### config.mk
export PLATFORM = ihp-sg13g2
export DESIGN_NAME = ov7670_config_sequencer_flat
export DESIGN_NICKNAME = d
export VERILOG_FILES = /design/src/rtl/ov7670_config_sequencer_pkg.sv /design/src/rtl/ov7670_config_sequencer_if.sv /design/src/rtl/ov7670_config_rom.sv /design/src/rtl/ov7670_config_sequencer.sv /design/src/flat_wrapper.sv
export SDC_FILE = /design/constraint.sdc
export NUM_CORES = 1
export LEC_CHECK = 0
export BUFFER_PORTS_ARGS = -buffer_cell sg13g2_buf_2
export CAP_MARGIN = 30
export CORE_MARGIN = 22
export CORE_UTILIZATION = 56
export CTS_BUF_LIST = sg13g2_buf_2
export CTS_CLUSTER_DIAMETER = 40
export DETAILED_ROUTE_END_ITERATION = 8
export GPL_TIMING_DRIVEN = 0
export PLACE_DENSITY = 0.79
export RECOVER_POWER = 100
export SLEW_MARGIN = 20
export SYNTH_ARGS = -nofsm -noshare
export SYNTH_HDL_FRONTEND = slang
export SYNTH_SLANG_ARGS = --single-unit
### constraint.sdc
create_clock -name CLK -period 1.55 [get_ports CLK]
set_clock_uncertainty 0.2 [all_clocks]
set_input_delay 0.155 -clock CLK [delete_from_list [all_inputs] [get_ports CLK]]
set_output_delay 0.155 -clock CLK [all_outputs]
set_load 0.005 [all_outputs]
### src/rtl/ov7670_config_sequencer_pkg.sv
// Shared types and constants for the OV7670 configuration sequencer:
// FSM encoding, ROM entry tags, register names and selectable tables.
package ov7670_config_sequencer_pkg;

  typedef enum logic [3:0] {
    ST_IDLE,
    ST_POWERUP,
    ST_FETCH,
    ST_DECODE,
    ST_ISSUE,
    ST_WAIT_ACCEPT,
    ST_WAIT_FREE,
    ST_GAP,
    ST_DELAY,
    ST_DONE
  } seq_state_e;

  // Which case-statement table the ROM holds.
  typedef enum logic [1:0] {
    TBL_OV7670_RGB565,
    TBL_SOFT_RESET,
    TBL_WRITES_ONLY
  } cfg_table_e;

  localparam logic [15:0] CFG_SENTINEL  = 16'hFFFF;
  localparam logic [7:0]  CFG_DELAY_TAG = 8'hF0;

  localparam logic [7:0] REG_COM3   = 8'h0C;
  localparam logic [7:0] REG_CLKRC  = 8'h11;
  localparam logic [7:0] REG_COM7   = 8'h12;
  localparam logic [7:0] REG_TSLB   = 8'h3A;
  localparam logic [7:0] REG_COM14  = 8'h3E;
  localparam logic [7:0] REG_COM15  = 8'h40;
  localparam logic [7:0] REG_RGB444 = 8'h8C;

  function automatic logic [15:0] cfg_write(input logic [7:0] reg_addr, input logic [7:0] value);
    return {reg_addr, value};
  endfunction

  function automatic logic [15:0] cfg_delay(input logic [7:0] ms);
    return {CFG_DELAY_TAG, ms};
  endfunction

endpackage

### src/rtl/ov7670_config_sequencer_if.sv
// Write-request bus between the configuration sequencer and the SCCB write engine.
// o_ready is a one-cycle request; o_addr/o_data are valid from that request until i_sccb_busy falls.
// The engine accepts by raising i_sccb_busy and signals completion by dropping it.
interface ov7670_config_sequencer_if;
  logic [7:0] o_addr;
  logic [7:0] o_data;
  logic       o_ready;
  logic       i_sccb_busy;

  modport master (output o_addr, output o_data, output o_ready, input i_sccb_busy);
  modport slave  (input o_addr, input o_data, input o_ready, output i_sccb_busy);
endinterface

### src/rtl/ov7670_config_rom.sv
// Synchronous {reg, value} table ROM; entry_o is valid one cycle after index_i.
module ov7670_config_rom
  import ov7670_config_sequencer_pkg::*;
#(
  parameter cfg_table_e Table    = TBL_OV7670_RGB565,
  parameter int         RomDepth = 128,
  localparam int        IdxW     = $clog2(RomDepth)
) (
  input  logic            clk_i,
  input  logic [IdxW-1:0] index_i,
  output logic [15:0]     entry_o
);

  logic [15:0] entry_d;
  logic [15:0] entry_q;

  always_comb begin
    entry_d = CFG_SENTINEL;
    case (Table)
      TBL_SOFT_RESET: begin
        case (int'(index_i))
          0:       entry_d = cfg_write(REG_COM7, 8'h80);
          1:       entry_d = cfg_delay(8'd1);
          2:       entry_d = cfg_write(REG_CLKRC, 8'h01);
          default: entry_d = CFG_SENTINEL;
        endcase
      end
      TBL_WRITES_ONLY: begin
        case (int'(index_i))
          0:       entry_d = cfg_write(REG_CLKRC, 8'h01);
          1:       entry_d = cfg_write(REG_TSLB, 8'h04);
          2:       entry_d = cfg_write(REG_COM15, 8'hD0);
          3:       entry_d = cfg_write(REG_RGB444, 8'h00);
          default: entry_d = CFG_SENTINEL;
        endcase
      end
      default: begin
        // Soft reset needs ~10 ms before the sensor accepts further writes.
        case (int'(index_i))
          0:       entry_d = cfg_write(REG_COM7, 8'h80);
          1:       entry_d = cfg_delay(8'd10);
          2:       entry_d = cfg_write(REG_CLKRC, 8'h01);
          3:       entry_d = cfg_write(REG_COM7, 8'h04);
          4:       entry_d = cfg_write(REG_COM15, 8'hD0);
          5:       entry_d = cfg_write(REG_RGB444, 8'h00);
          6:       entry_d = cfg_write(REG_TSLB, 8'h04);
          7:       entry_d = cfg_write(REG_COM3, 8'h00);
          8:       entry_d = cfg_write(REG_COM14, 8'h00);
          default: entry_d = CFG_SENTINEL;
        endcase
      end
    endcase
  end

  always_ff @(posedge clk_i) begin
    entry_q <= entry_d;
  end

  assign entry_o = entry_q;

endmodule

### src/rtl/ov7670_config_sequencer.sv
// Walks the OV7670 configuration ROM once per i_start and hands each {reg, value}
// write to the SCCB engine, honouring embedded millisecond delays.
module ov7670_config_sequencer
  import ov7670_config_sequencer_pkg::*;
#(
  parameter int         ClockFrequency = 50_000_000,
  parameter int         PowerUpDelayMs = 10,
  parameter int         GapCycles      = 64,
  parameter int         AcceptTimeout  = 16,
  parameter int         RomDepth       = 128,
  parameter cfg_table_e Table          = TBL_OV7670_RGB565,
  localparam int        IdxW           = $clog2(RomDepth)
) (
  input  logic                      CLK,
  input  logic                      RST,
  input  logic                      i_start,
  ov7670_config_sequencer_if.master sccb,
  output logic                      o_busy,
  output logic                      o_done,
  output logic [IdxW-1:0]           o_index,
  output seq_state_e                o_state
);

  localparam int TickMax = ClockFrequency / 1000 - 1;
  localparam int TickW   = $clog2(TickMax + 2);

  seq_state_e      state_q;
  logic [IdxW-1:0] index_q;
  logic [7:0]      addr_q;
  logic [7:0]      data_q;
  logic            ready_q;
  logic            busy_q;
  logic            done_q;
  logic [TickW-1:0] tick_q;
  logic [15:0]     ms_q;
  logic [7:0]      delay_ms_q;
  logic [15:0]     cyc_q;

  logic [15:0] rom_entry;
  logic        tick_en;
  logic        step_done;

  ov7670_config_rom #(
    .Table    (Table),
    .RomDepth (RomDepth)
  ) u_rom (
    .clk_i   (CLK),
    .index_i (index_q),
    .entry_o (rom_entry)
  );

  assign tick_en   = (state_q == ST_POWERUP) || (state_q == ST_DELAY);
  assign step_done = (state_q == ST_GAP) ? (cyc_q == 16'(GapCycles - 1))
                                         : (ms_q >= {8'h00, delay_ms_q});

  always_ff @(posedge CLK) begin
    if (RST) begin
      state_q    <= ST_IDLE;
      index_q    <= '0;
      addr_q     <= 8'h00;
      data_q     <= 8'h00;
      ready_q    <= 1'b0;
      busy_q     <= 1'b0;
      done_q     <= 1'b0;
      tick_q     <= '0;
      ms_q       <= '0;
      delay_ms_q <= '0;
      cyc_q      <= '0;
    end else begin
      ready_q <= 1'b0;
      if (tick_en) begin
        if (tick_q == TickW'(TickMax)) begin
          tick_q <= '0;
          ms_q   <= ms_q + 16'd1;
        end else begin
          tick_q <= tick_q + TickW'(1);
        end
      end
      case (state_q)
        ST_IDLE, ST_DONE: begin
          if (i_start) begin
            state_q <= ST_POWERUP;
            index_q <= '0;
            busy_q  <= 1'b1;
            done_q  <= 1'b0;
            tick_q  <= '0;
            ms_q    <= '0;
          end
        end
        ST_POWERUP: if (ms_q >= 16'(PowerUpDelayMs)) state_q <= ST_FETCH;
        ST_FETCH:   state_q <= ST_DECODE;
        ST_DECODE: begin
          if (rom_entry == CFG_SENTINEL) begin
            state_q <= ST_DONE;
            busy_q  <= 1'b0;
            done_q  <= 1'b1;
          end else if (rom_entry[15:8] == CFG_DELAY_TAG) begin
            delay_ms_q <= rom_entry[7:0];
            tick_q     <= '0;
            ms_q       <= '0;
            state_q    <= ST_DELAY;
          end else begin
            addr_q  <= rom_entry[15:8];
            data_q  <= rom_entry[7:0];
            state_q <= ST_ISSUE;
          end
        end
        // A busy engine here is a transfer already in flight; treat it as accepted.
        ST_ISSUE: begin
          if (sccb.i_sccb_busy) begin
            state_q <= ST_WAIT_FREE;
          end else begin
            ready_q <= 1'b1;
            cyc_q   <= '0;
            state_q <= ST_WAIT_ACCEPT;
          end
        end
        ST_WAIT_ACCEPT: begin
          if (sccb.i_sccb_busy)                         state_q <= ST_WAIT_FREE;
          else if (cyc_q == 16'(AcceptTimeout - 1))     state_q <= ST_ISSUE;
          else                                          cyc_q   <= cyc_q + 16'd1;
        end
        ST_WAIT_FREE: begin
          if (!sccb.i_sccb_busy) begin
            cyc_q   <= '0;
            state_q <= ST_GAP;
          end
        end
        ST_GAP, ST_DELAY: begin
          if (state_q == ST_GAP) cyc_q <= cyc_q + 16'd1;
          if (step_done) begin
            // The last slot ends the run even without a sentinel; the index never wraps.
            if (index_q == IdxW'(RomDepth - 1)) begin
              state_q <= ST_DONE;
              busy_q  <= 1'b0;
              done_q  <= 1'b1;
            end else begin
              index_q <= index_q + IdxW'(1);
              state_q <= ST_FETCH;
            end
          end
        end
        default: state_q <= ST_IDLE;
      endcase
    end
  end

  assign sccb.o_addr  = addr_q;
  assign sccb.o_data  = data_q;
  assign sccb.o_ready = ready_q;
  assign o_busy       = busy_q;
  assign o_done       = done_q;
  assign o_index      = index_q;
  assign o_state      = state_q;

endmodule

### src/flat_wrapper.sv
// flat-port wrapper written by rule: the top's interface ports become plain ports
module ov7670_config_sequencer_flat import ov7670_config_sequencer_pkg::*;
#(
  parameter int         ClockFrequency = 50_000_000,
  parameter int         PowerUpDelayMs = 10,
  parameter int         GapCycles      = 64,
  parameter int         AcceptTimeout  = 16,
  parameter int         RomDepth       = 128,
  parameter cfg_table_e Table          = TBL_OV7670_RGB565,
  localparam int        IdxW           = $clog2(RomDepth)
)
  (CLK, RST, i_start, o_busy, o_done, o_index, o_state, sccb_o_addr, sccb_o_data, sccb_o_ready, sccb_i_sccb_busy);
  ov7670_config_sequencer_if sccb_i ();
  input  logic CLK;
  input  logic RST;
  input  logic i_start;
  output logic o_busy;
  output logic o_done;
  output logic [IdxW-1:0] o_index;
  output seq_state_e o_state;
  output wire logic [$bits(sccb_i.o_addr)-1:0] sccb_o_addr;
  output wire logic [$bits(sccb_i.o_data)-1:0] sccb_o_data;
  output wire logic [$bits(sccb_i.o_ready)-1:0] sccb_o_ready;
  input wire logic [$bits(sccb_i.i_sccb_busy)-1:0] sccb_i_sccb_busy;
  assign sccb_o_addr = sccb_i.o_addr;
  assign sccb_o_data = sccb_i.o_data;
  assign sccb_o_ready = sccb_i.o_ready;
  assign sccb_i.i_sccb_busy = sccb_i_sccb_busy;
  ov7670_config_sequencer #(.ClockFrequency(ClockFrequency), .PowerUpDelayMs(PowerUpDelayMs), .GapCycles(GapCycles), .AcceptTimeout(AcceptTimeout), .RomDepth(RomDepth), .Table(Table)) u_core (.CLK(CLK), .RST(RST), .i_start(i_start), .sccb(sccb_i), .o_busy(o_busy), .o_done(o_done), .o_index(o_index), .o_state(o_state));
endmodule
* After elaboration in Yosys (flattened, before gate mapping)
Memories as Yosys holds them, arrays and structs flattened. A register that Yosys moved wholly into a read port is not among the register bits. Cells that the tools add are included.
Word-level totals: flip-flop bits (word level) 86, ROM bits 256, input port bits 4, output and inout port bits 30, word-level logic and storage cells 109, memories kept 1
Memory list:
- (no name shown) | depth 16, bits a word 16, rd ports 1, clocked after memory_dff 1, wr ports 0, line ov7670_config_rom.sv:39 | case (int'(index_i))
Operators by class: add/sub/neg operators 4, magnitude comparators 2, equality and inequality tests 27, mux-type cells 44, bitwise logic cells 3, reductions and logical operators 17
Operators by type and width (count):
- $mux 16 | 14
- $pmux 16 s2 | 2
- $add 16x1->16 const B | 3
- $pmux 16 s3 | 1
- $mux 4 | 9
- $eq 16x16->1 const B | 2
- $pmux 4 s8 | 1
- $mux 7 | 3
- $eq 16x4->1 const B | 1
- $eq 16x6->1 const B | 1
- $eq 4x3->1 const B | 4
- $ge 16x4->1 const B | 1
- $ge 16x8->1 | 1
- $reduce_and 5->1 | 3
- $ne 2x2->1 const B | 7
- $pmux 7 s2 | 1
- $mux 1 | 10
- $eq 4x2->1 const B | 2
- $eq 4x4->1 const B | 2
- $eq 8x8->1 const B | 1
- $ne 2x1->1 const B | 4
- $reduce_or 2->1 | 4
- $add 7x1->7 const B | 1
- $eq 7x7->1 const B | 1
- 13 further kinds | 18

* Longest topological paths before layout
Gate-level depths: netlist of the first run.
depth in word-level cells 6, mapped depth 10, depth with buffers taken out 6

* Modules after synthesis
Synthesis of the first run repeated with hierarchy kept, for this count alone.
Second synthesis, totals: cell total of the unflattened synthesis 547, area total of the unflattened synthesis 9371.3 um2
By module, submodules not included:
- ov7670_config_sequencer | instances 1, cells an instance 497, area an instance 8366.1 um2, sequential area each 4213.0 um2
- ov7670_config_rom | instances 1, cells an instance 50, area an instance 1005.2 um2, sequential area each 636.9 um2

* Worst setup path after synthesis of the first run
No wires, ideal clock.
path kind register to register, start register u_core.index_q[2], in the netlist u_core.o_index[2], end register u_core.done_q, in the netlist u_core.o_done, setup time 122 ps, data arrival time 1288 ps, data required time 1228 ps, slack -60 ps, cell stages (with the launch flop) 8, path buffers 1, clock period less this slack 1610 ps, cell sequence dfrbpq_1 buf_4 and4_1 nand4_1 a221oi_1 a21o_1 and4_1 mux2_1
Between the ends: word-level cells in the longest chain between the ends 3
RTL lines:
- start: declaration | line ov7670_config_sequencer.sv:28 | logic [IdxW-1:0] index_q;
- start signal: assignment | line ov7670_config_sequencer.sv:138 | index_q <= index_q + IdxW'(1);
- $eq 7x7->1 | line ov7670_config_sequencer.sv:133 | if (index_q == IdxW'(RomDepth - 1)) begin
- $ne 2x1->1 (no line)
- $reduce_and 5->1 (no line)
- end signal: assignment | line ov7670_config_sequencer.sv:85 | done_q <= 1'b0;
- end signal: assignment | line ov7670_config_sequencer.sv:96 | done_q <= 1'b1;
- end signal: assignment | line ov7670_config_sequencer.sv:136 | done_q <= 1'b1;
- end: declaration | line ov7670_config_sequencer.sv:33 | logic done_q;
Every way passes these cells. A chain may end at the register's enable or synchronous reset.

* Worst setup path after layout of the first run
start register u_core.ms_q[3], end register u_core.ms_q[14]
Between the ends: word-level cells in the longest chain between the ends 6, elaborated cells on any way between the ends 7, those cells by class add/sub: 1; mux: 6
RTL lines:
- start: declaration | line ov7670_config_sequencer.sv:35 | logic [15:0] ms_q;
- start signal: assignment | line ov7670_config_sequencer.sv:74 | ms_q <= ms_q + 16'd1;
- $add 16x1->16 (*) | line ov7670_config_sequencer.sv:74
- $mux 16 (*) | line ov7670_config_sequencer.sv:72 | if (tick_q == TickW'(TickMax)) begin
- $mux 16 (*) | line ov7670_config_sequencer.sv:71 | if (tick_en) begin
- $mux 16 | line ov7670_config_sequencer.sv:97 | end else if (rom_entry[15:8] == CFG_DELAY_TAG) begin
- $mux 16 | line ov7670_config_sequencer.sv:93 | if (rom_entry == CFG_SENTINEL) begin
- $pmux 16 s2 (*) | line ov7670_config_sequencer.sv:79 | case (state_q)
Mark *: on every way between the ends. The rest lies on a longest branch, timed or not.

==> run metrics, run 1 <==
status complete, but fails checks; failing checks max-fanout violations, negative setup slack; R2R Path End u_core.ms_q[14]$_SDFF_PP0_; Core Region ~17000 um2; Layout Nets about 870; Routed Antenna Nets 0; Synth area leaders dfrbpq_1 49%, nor2_1 5.2%, nand2_1 4.5%; worst vdd rail ir drop ~6.3 mV; first drt pass iteration count 5; Pwr Density 453.4 nW/um2; CTS tree built; post-DR wirelength/cell approximately 23 um; GRT Util Overall under 10%; Compound-Gate Fraction of Synth Area 9.275%; crit path kind reg -> reg; largest net degree at the start of global routing 17; diodes inserted 0; clk sinks 94; xor and xnor area share after synthesis 6.313%; CTS Root Buffer Type buf_2; min cycle time layout roughly 1.7 ns; simple-gate share of the synthesized area 29.02%; clock power share around an eighth; Post-Syn Area approximately 9400 um2; sequential power share about 61%; Die W 173.8 um; Tightest Pin Transition 0.2485 ns; mux cell area share after synthesis less than 1%; CP endpoint kind flop; worst hold path cell count 6; top_reg_cell synth dfrbpq_1; H-Tree Depth 4; Switching Share 22.67%; grt ovf 0; Buf/Inv on CP 3; combinational group share of total power roughly a quarter; total number of vias 5176; worst r2r path cells 8; global-route wire length before repair roughly 30000 um; number of synthesized register bits 94; Top delay family on crit path simple AND/OR/NAND/NOR gates; initial antenna violation count 0; gpl congestion around 0.5; die footprint about 30000 um2; CP most frequent cell buf_2; Worst Path Required about 1.6 ns; pre-CTS WS -0.6116 ns; Critical Path Source Type flop; max-cap check violation count 0; r2r startpoint u_core.ms_q[3]$_SDFF_PP0_; number of global-route vias before repair between 4000 and 5000; static leakage 0.3509 uW; Slowest-stage cell, CP nand4_1; # setup viols final 64; hold path endpoint u_core.cyc_q[3]$_SDFFE_PP0P_; max incr delay on CP roughly 0.25 ns; CTS Buffer Depth 2; Gate Count Post-Synth between 600 and 700; max-fanout violation count 1; cell taking the most area after synthesis dfrbpq_1; Worst Hold Launch sccb_i_sccb_busy; Clock transition at path regs about 0.080 ns; R2R Setup Slk -0.15 ns; Synth Area per Inst between 15 and 20 um2; setup ws final -0.1528 ns; share of cells above drive strength 1 between 10% and 20%; 1st-iter DRT viols 361; die height roughly 170 um; Initial Utilization 56.60%; sequential area share after synthesis about half; fin crit share 109.9%; Placed Area 10590 um2; IO buf count 33; Yosys warnings 1; crit path DAT ~1.7 ns; vias per std cell ~6; Internal Pwr Total 4293 uW; tap cells 0; Post-route DRC 0; P_sw 1258 uW; Hold Violations, Final 0; Cell variety after synth 33; worst hold margin between 0.07 and 0.08 ns; cell area after layout ~12000 um2; f_max between 500 and 600 MHz; post-synth top area share 48.85%; worst hold path class in -> reg; Layout area overhead 29.87%; dominant combinational cell family by area after synthesis simple AND/OR/NAND/NOR gates; RSZ-0062 raised after global routing yes; commonest cells after routing, fill and taps aside 118 x buf_1, 94 x tiehi, 79 x dfrbpq_1; clock latency at the later pin of the worst-skew pair roughly 0.35 ns; cts bufs inserted 17; Slew Limit Fails 0; # rows 34; final wirelength slightly above 20000 um; post-DP HPWL approximately 13000 um; commonest non-fill, non-tap cell in the layout buf_1; worst-path fanout max 6; worst path cell trace buf_2, nand4_1, nor3_2, inv_1, nor4_2, buf_2, nand3_1, a21oi_2; io pins 34; worst rel slew slack 90.09%
[state kept, by name, summed over array words and instances (netlist names)]
signal	flops
u_core.o_index	7
u_core.o_busy	1
u_core.sccb.o_ready	1
u_core.sccb.o_data	5
u_core.o_state	4
u_core.tick_q	16
u_core.delay_ms_q	6
u_core.ms_q	16
u_core.o_done	1
u_core.cyc_q	16
u_core.u_rom.entry_o	13
u_core.sccb.o_addr	8
[cell type report]
type,instances,area (um2)
fill,733,4413
sequential,94,4632
tie,94,682.2
timing repair buffer,163,1673
multi-input combinational,434,4581
inverter,25,137.9
buffer,33,372.0
clock buffer,17,154.2
clock inverter,2,10.89
[metrics by stage]
stage	total power [uW]	cells	setup TNS, ns	utilization, %
2_1_floorplan	4023	694	0	-
3_3_place_gp	4202	727	-5.566	62.46
3_5_place_dp	4275	752	-28.81	63.55
4_1_cts	5311	816	-0.9451	69.68
5_1_grt	5740	862	-9.418	73.51
6_report	5551	862	-4.885	73.51
[power by group through the flow]
stage	clock network [uW]	logic, uW	registers, uW
floorplan	0	594	3430
global placement	0	766	3440
detailed placement	0	834	3440
global route	859	1520	3360
CTS	760	1180	3370
finish	734	1440	3370
[metal layers]
metal   wire length [um]  vias to the layer above  track usage [%]
Metal1                 -                     2542                -
Metal2             11030                     2331            22.83
Metal3              7699                      289            11.87
Metal4              1342                       14           0.1496
Metal5               110                        -                0
[how the worst max path moves through the flow]
stage / from / to / slack [ns] / cells after the start
2_1_floorplan: u_core.o_state[1]$_SDFFE_PP0P_ / u_core.ms_q[10]$_SDFF_PP0_ / 0.004 / 9
3_3_place_gp: u_core.o_state[1]$_SDFFE_PP0P_ / u_core.ms_q[10]$_SDFF_PP0_ / -0.21 / 9
3_5_place_dp: u_core.o_state[1]$_SDFFE_PP0P_ / u_core.tick_q[13]$_SDFF_PP0_ / -0.61 / 13
4_1_cts: u_core.o_state[2]$_SDFFE_PP0P_ / u_core.o_index[2]$_SDFFE_PP0P_ / -0.08 / 10
5_1_grt: u_core.o_state[3]$_SDFFE_PP0P_ / u_core.ms_q[14]$_SDFF_PP0_ / -0.24 / 9
6_report: u_core.ms_q[3]$_SDFF_PP0_ / u_core.ms_q[14]$_SDFF_PP0_ / -0.15 / 8
[tightest hold or removal path, delay by kind of cell]
kind	cells	cell delay, ns
buffers and inverters	2	0.17
and+or+nand+nor	1	0.08
AOI/OAI and AO/OA	3	0.20
[logic make-up (layout without fill, tap and decap cells)]
| group | after synthesis | count (layout) |
|---|---|---|
| flops | 94 | 94 |
| simple gates | 302 | 302 |
| mux | 3 | 3 |
| compound gates | 88 | 88 |
| other cells | 1 | 94 |
| buf+inv | 72 | 240 |
| xor+xnor | 41 | 41 |
[Yosys cell counts, types with 2 or more instances]
library cell,instances
and4_1,9
nor3_2,2
nand3_1,25
nand4_1,25
nand2b_1,27
nor4_1,17
and2_1,12
a221oi_1,9
nor3_1,18
dfrbpq_1,94
a21o_1,6
nand3b_1,2
buf_4,5
nor2_1,67
mux2_1,3
nor2b_1,14
xnor2_1,24
o21ai_1,30
buf_2,14
buf_1,27
or3_1,8
a22oi_1,3
or2_1,11
nor4_2,3
inv_1,25
nand2_1,59
a21oi_1,40
xor2_1,17
[repair_timing]
action,in CTS,in global routing
endpoints found under the setup margin,80,79
gates resized for setup,92,72
endpoints found under the hold margin,9,0
pin swaps,41,62
hold buffers,3,0
setup buffers,52,52
(Power assumes the default switching activity.)
==> run 2: changes to the inputs <==
clock period = 1.5 ns   (was 1.55 ns; I/O delays follow)
==> run metrics, run 2 (synthesized netlist as in run 1, its figures left out) <==
CTS tree built; post-layout util 78.39% (+4.9 points); r2r startpoint u_core.o_state[3]$_SDFFE_PP0P_; R2R Setup Slk -0.23 ns (-0.08 ns); worst rel slew slack 89.53% (-0.56 points); largest net degree at the start of global routing 17 (unchanged); # rows 34 (unchanged); pre-CTS WS -0.6351 ns (-0.02343 ns); clock latency at the later pin of the worst-skew pair 0.36 ns (about the same); diodes inserted 0 (unchanged); total number of vias 5619 (+8.6%); clk sinks 94 (unchanged); Layout area overhead 38.49%; max-fanout violation count 1 (unchanged); global-route wire length before repair 31460 um (+6.4%); status complete, but fails checks; setup ws final -0.2348 ns (-0.08193 ns); crit path kind reg -> reg; wire length on Metal2 12710 um (+15%); worst path cell trace buf_8, xor2_1, buf_2, buf_1, nor4_2, nor2_2, buf_2, buf_4, nand3_1, mux2_1; static leakage 0.3242 uW (-7.6%); CP endpoint u_core.o_state[0]$_SDFFE_PP0P_; cell area after layout 13060 um2 (+6.6%); f_max 576.5 MHz (-1.8%); CP most frequent cell buf_2; worst hold path class reg -> reg; routed wl Metal3 8364 um (+8.6%); Post-route DRC 0 (unchanged); vias per std cell 6.299 (+4.9%); Clock transition at path regs 0.09 ns (about the same); Worst Path Required 1.55 ns (-0.02 ns); R2R Path End u_core.o_state[0]$_SDFFE_PP0P_; commonest cells after routing, fill and taps aside 122 x buf_1, 94 x tiehi, 78 x dfrbpq_1; share of cells above drive strength 1 28.81% (+8.9 points); max-cap check violation count 0 (unchanged); worst vdd rail ir drop 8.534 mV (+35%); Finished Layout Cells 892 (+3.5%); Placed Area 10590 um2 (about the same); die footprint 30190 um2 (unchanged); Initial Utilization 56.60% (unchanged); Worst Setup SP u_core.o_state[3]$_SDFFE_PP0P_; initial antenna violation count 0 (unchanged); CTS Buffer Depth 2 (unchanged); die height 173.8 um (unchanged); wire length on Metal4 2707 um (+100%); final wirelength 23890 um (+18%); CP endpoint kind flop; crit path DAT 1.79 ns (+0.07 ns); post-DR wirelength/cell 26.78 um (+14%); Hold Violations, Final 0 (unchanged); tap cells 0 (unchanged); worst hold path cell count 2 (-4); fin crit share 115.7% (+5.8 points); io pins 34 (unchanged); post-DP HPWL 12770 um (-2.4%); grt ovf 0 (unchanged); min cycle time layout 1.735 ns (+0.03193 ns); max incr delay on CP 0.24 ns (about the same); Layout Nets 883 (+2.0%); Die W 173.8 um (unchanged); DR top layer Metal5; Critical Path Source Type flop; Routed Antenna Nets 0 (unchanged); placed cells 752 (unchanged); worst r2r path cells 10 (+2); first drt pass iteration count 5 (unchanged); number of global-route vias before repair 4882 (+4.3%); Largest regs u_core.cyc_q (16), u_core.ms_q (16), u_core.tick_q (16); Pwr Density 474.0 nW/um2 (+4.5%); Tot Pwr 6188 uW (+11%); IO buf count 33 (unchanged); RSZ-0062 raised after global routing yes; commonest non-fill, non-tap cell in the layout buf_1; Tightest Pin Transition 0.2625 ns (+0.01407 ns); worst-path fanout max 8 (+2); # setup viols final 77 (+20%); cts bufs inserted 17 (unchanged); Slowest-stage cell, CP dfrbpq_2; gpl congestion 0.4858 (-0.25%); failing checks max-fanout violations, negative setup slack; H-Tree Depth 4 (unchanged); Core Region 16660 um2 (unchanged); 1st-iter DRT viols 449 (+24%); CTS Root Buffer Type buf_2; GRT Util Overall 8.945% (+0.57 points); Slew Limit Fails 0 (unchanged)
[run 2: how the worst min path moves through the flow]
stage / from / end / slack [ns]
after detailed placement: u_core.delay_ms_q[0]$_SDFFE_PP0P_ / u_core.delay_ms_q[0]$_SDFFE_PP0P_ / 0.07
after global routing: u_core.sccb.o_addr[3]$_SDFFE_PP0P_ / u_core.sccb.o_addr[3]$_SDFFE_PP0P_ / 0.12
after floorplan: u_core.delay_ms_q[0]$_SDFFE_PP0P_ / u_core.delay_ms_q[0]$_SDFFE_PP0P_ / 0.05
after global placement: u_core.delay_ms_q[0]$_SDFFE_PP0P_ / u_core.delay_ms_q[0]$_SDFFE_PP0P_ / 0.08
final: u_core.sccb.o_data[6]$_SDFFE_PP0P_ / u_core.sccb.o_data[6]$_SDFFE_PP0P_ / 0.11
after CTS: u_core.delay_ms_q[0]$_SDFFE_PP0P_ / u_core.delay_ms_q[0]$_SDFFE_PP0P_ / 0.09
[run 2: worst max-delay path: cells and delay by family (launching register included)]
family                 cells  cell delay, ns
AND/OR/NAND/NOR            3            0.32
multiplexers               1            0.19
buffers and inverters      5            0.53
flip-flops                 1            0.24
XOR/XNOR                   1            0.14
[run 2: metrics by stage]
step	setup TNS (ns)	hold slack (ns)
floorplan	-0.03935	0.05250
global placement	-7.665	0.07507
detailed placement	-32.19	0.07098
CTS	-4.998	0.09267
global route	-15.40	0.1216
finish	-10.52	0.1122
[run 2: metal layers]
layer   up-vias  global-route usage, %
Metal3      443                  12.12
Metal1     2590                      -
Metal5        -                      0
Metal2     2565                  24.82
Metal4       21                 0.4788
[run 2: cell type report]
cell class                 count  area [um2]
clock inverter                 2       10.89
buffer                        34       475.4
sequential                    94        4634
timing repair buffer         179        2016
inverter                      25       136.1
clock buffer                  30       272.2
fill                         632        3600
multi-input combinational    434        4830
tie                           94       682.2
[run 2: report_power, final]
| group | total [uW] | switching, uW | internal, uW |
|---|---|---|---|
| Sequential | 3480 | 46.7 | 3440 |
| Combinational | 1710 | 835 | 877 |
| Clock | 994 | 605 | 390 |
[run 2: what timing repair did]
item                                   CTS  global route
setup buffers                           89            44
setup endpoints to repair               81            83
hold buffers                             4             0
resized for setup                      156           106
pin swaps                              101            72
endpoints found under the hold margin    6             0
cloned                                   0             0
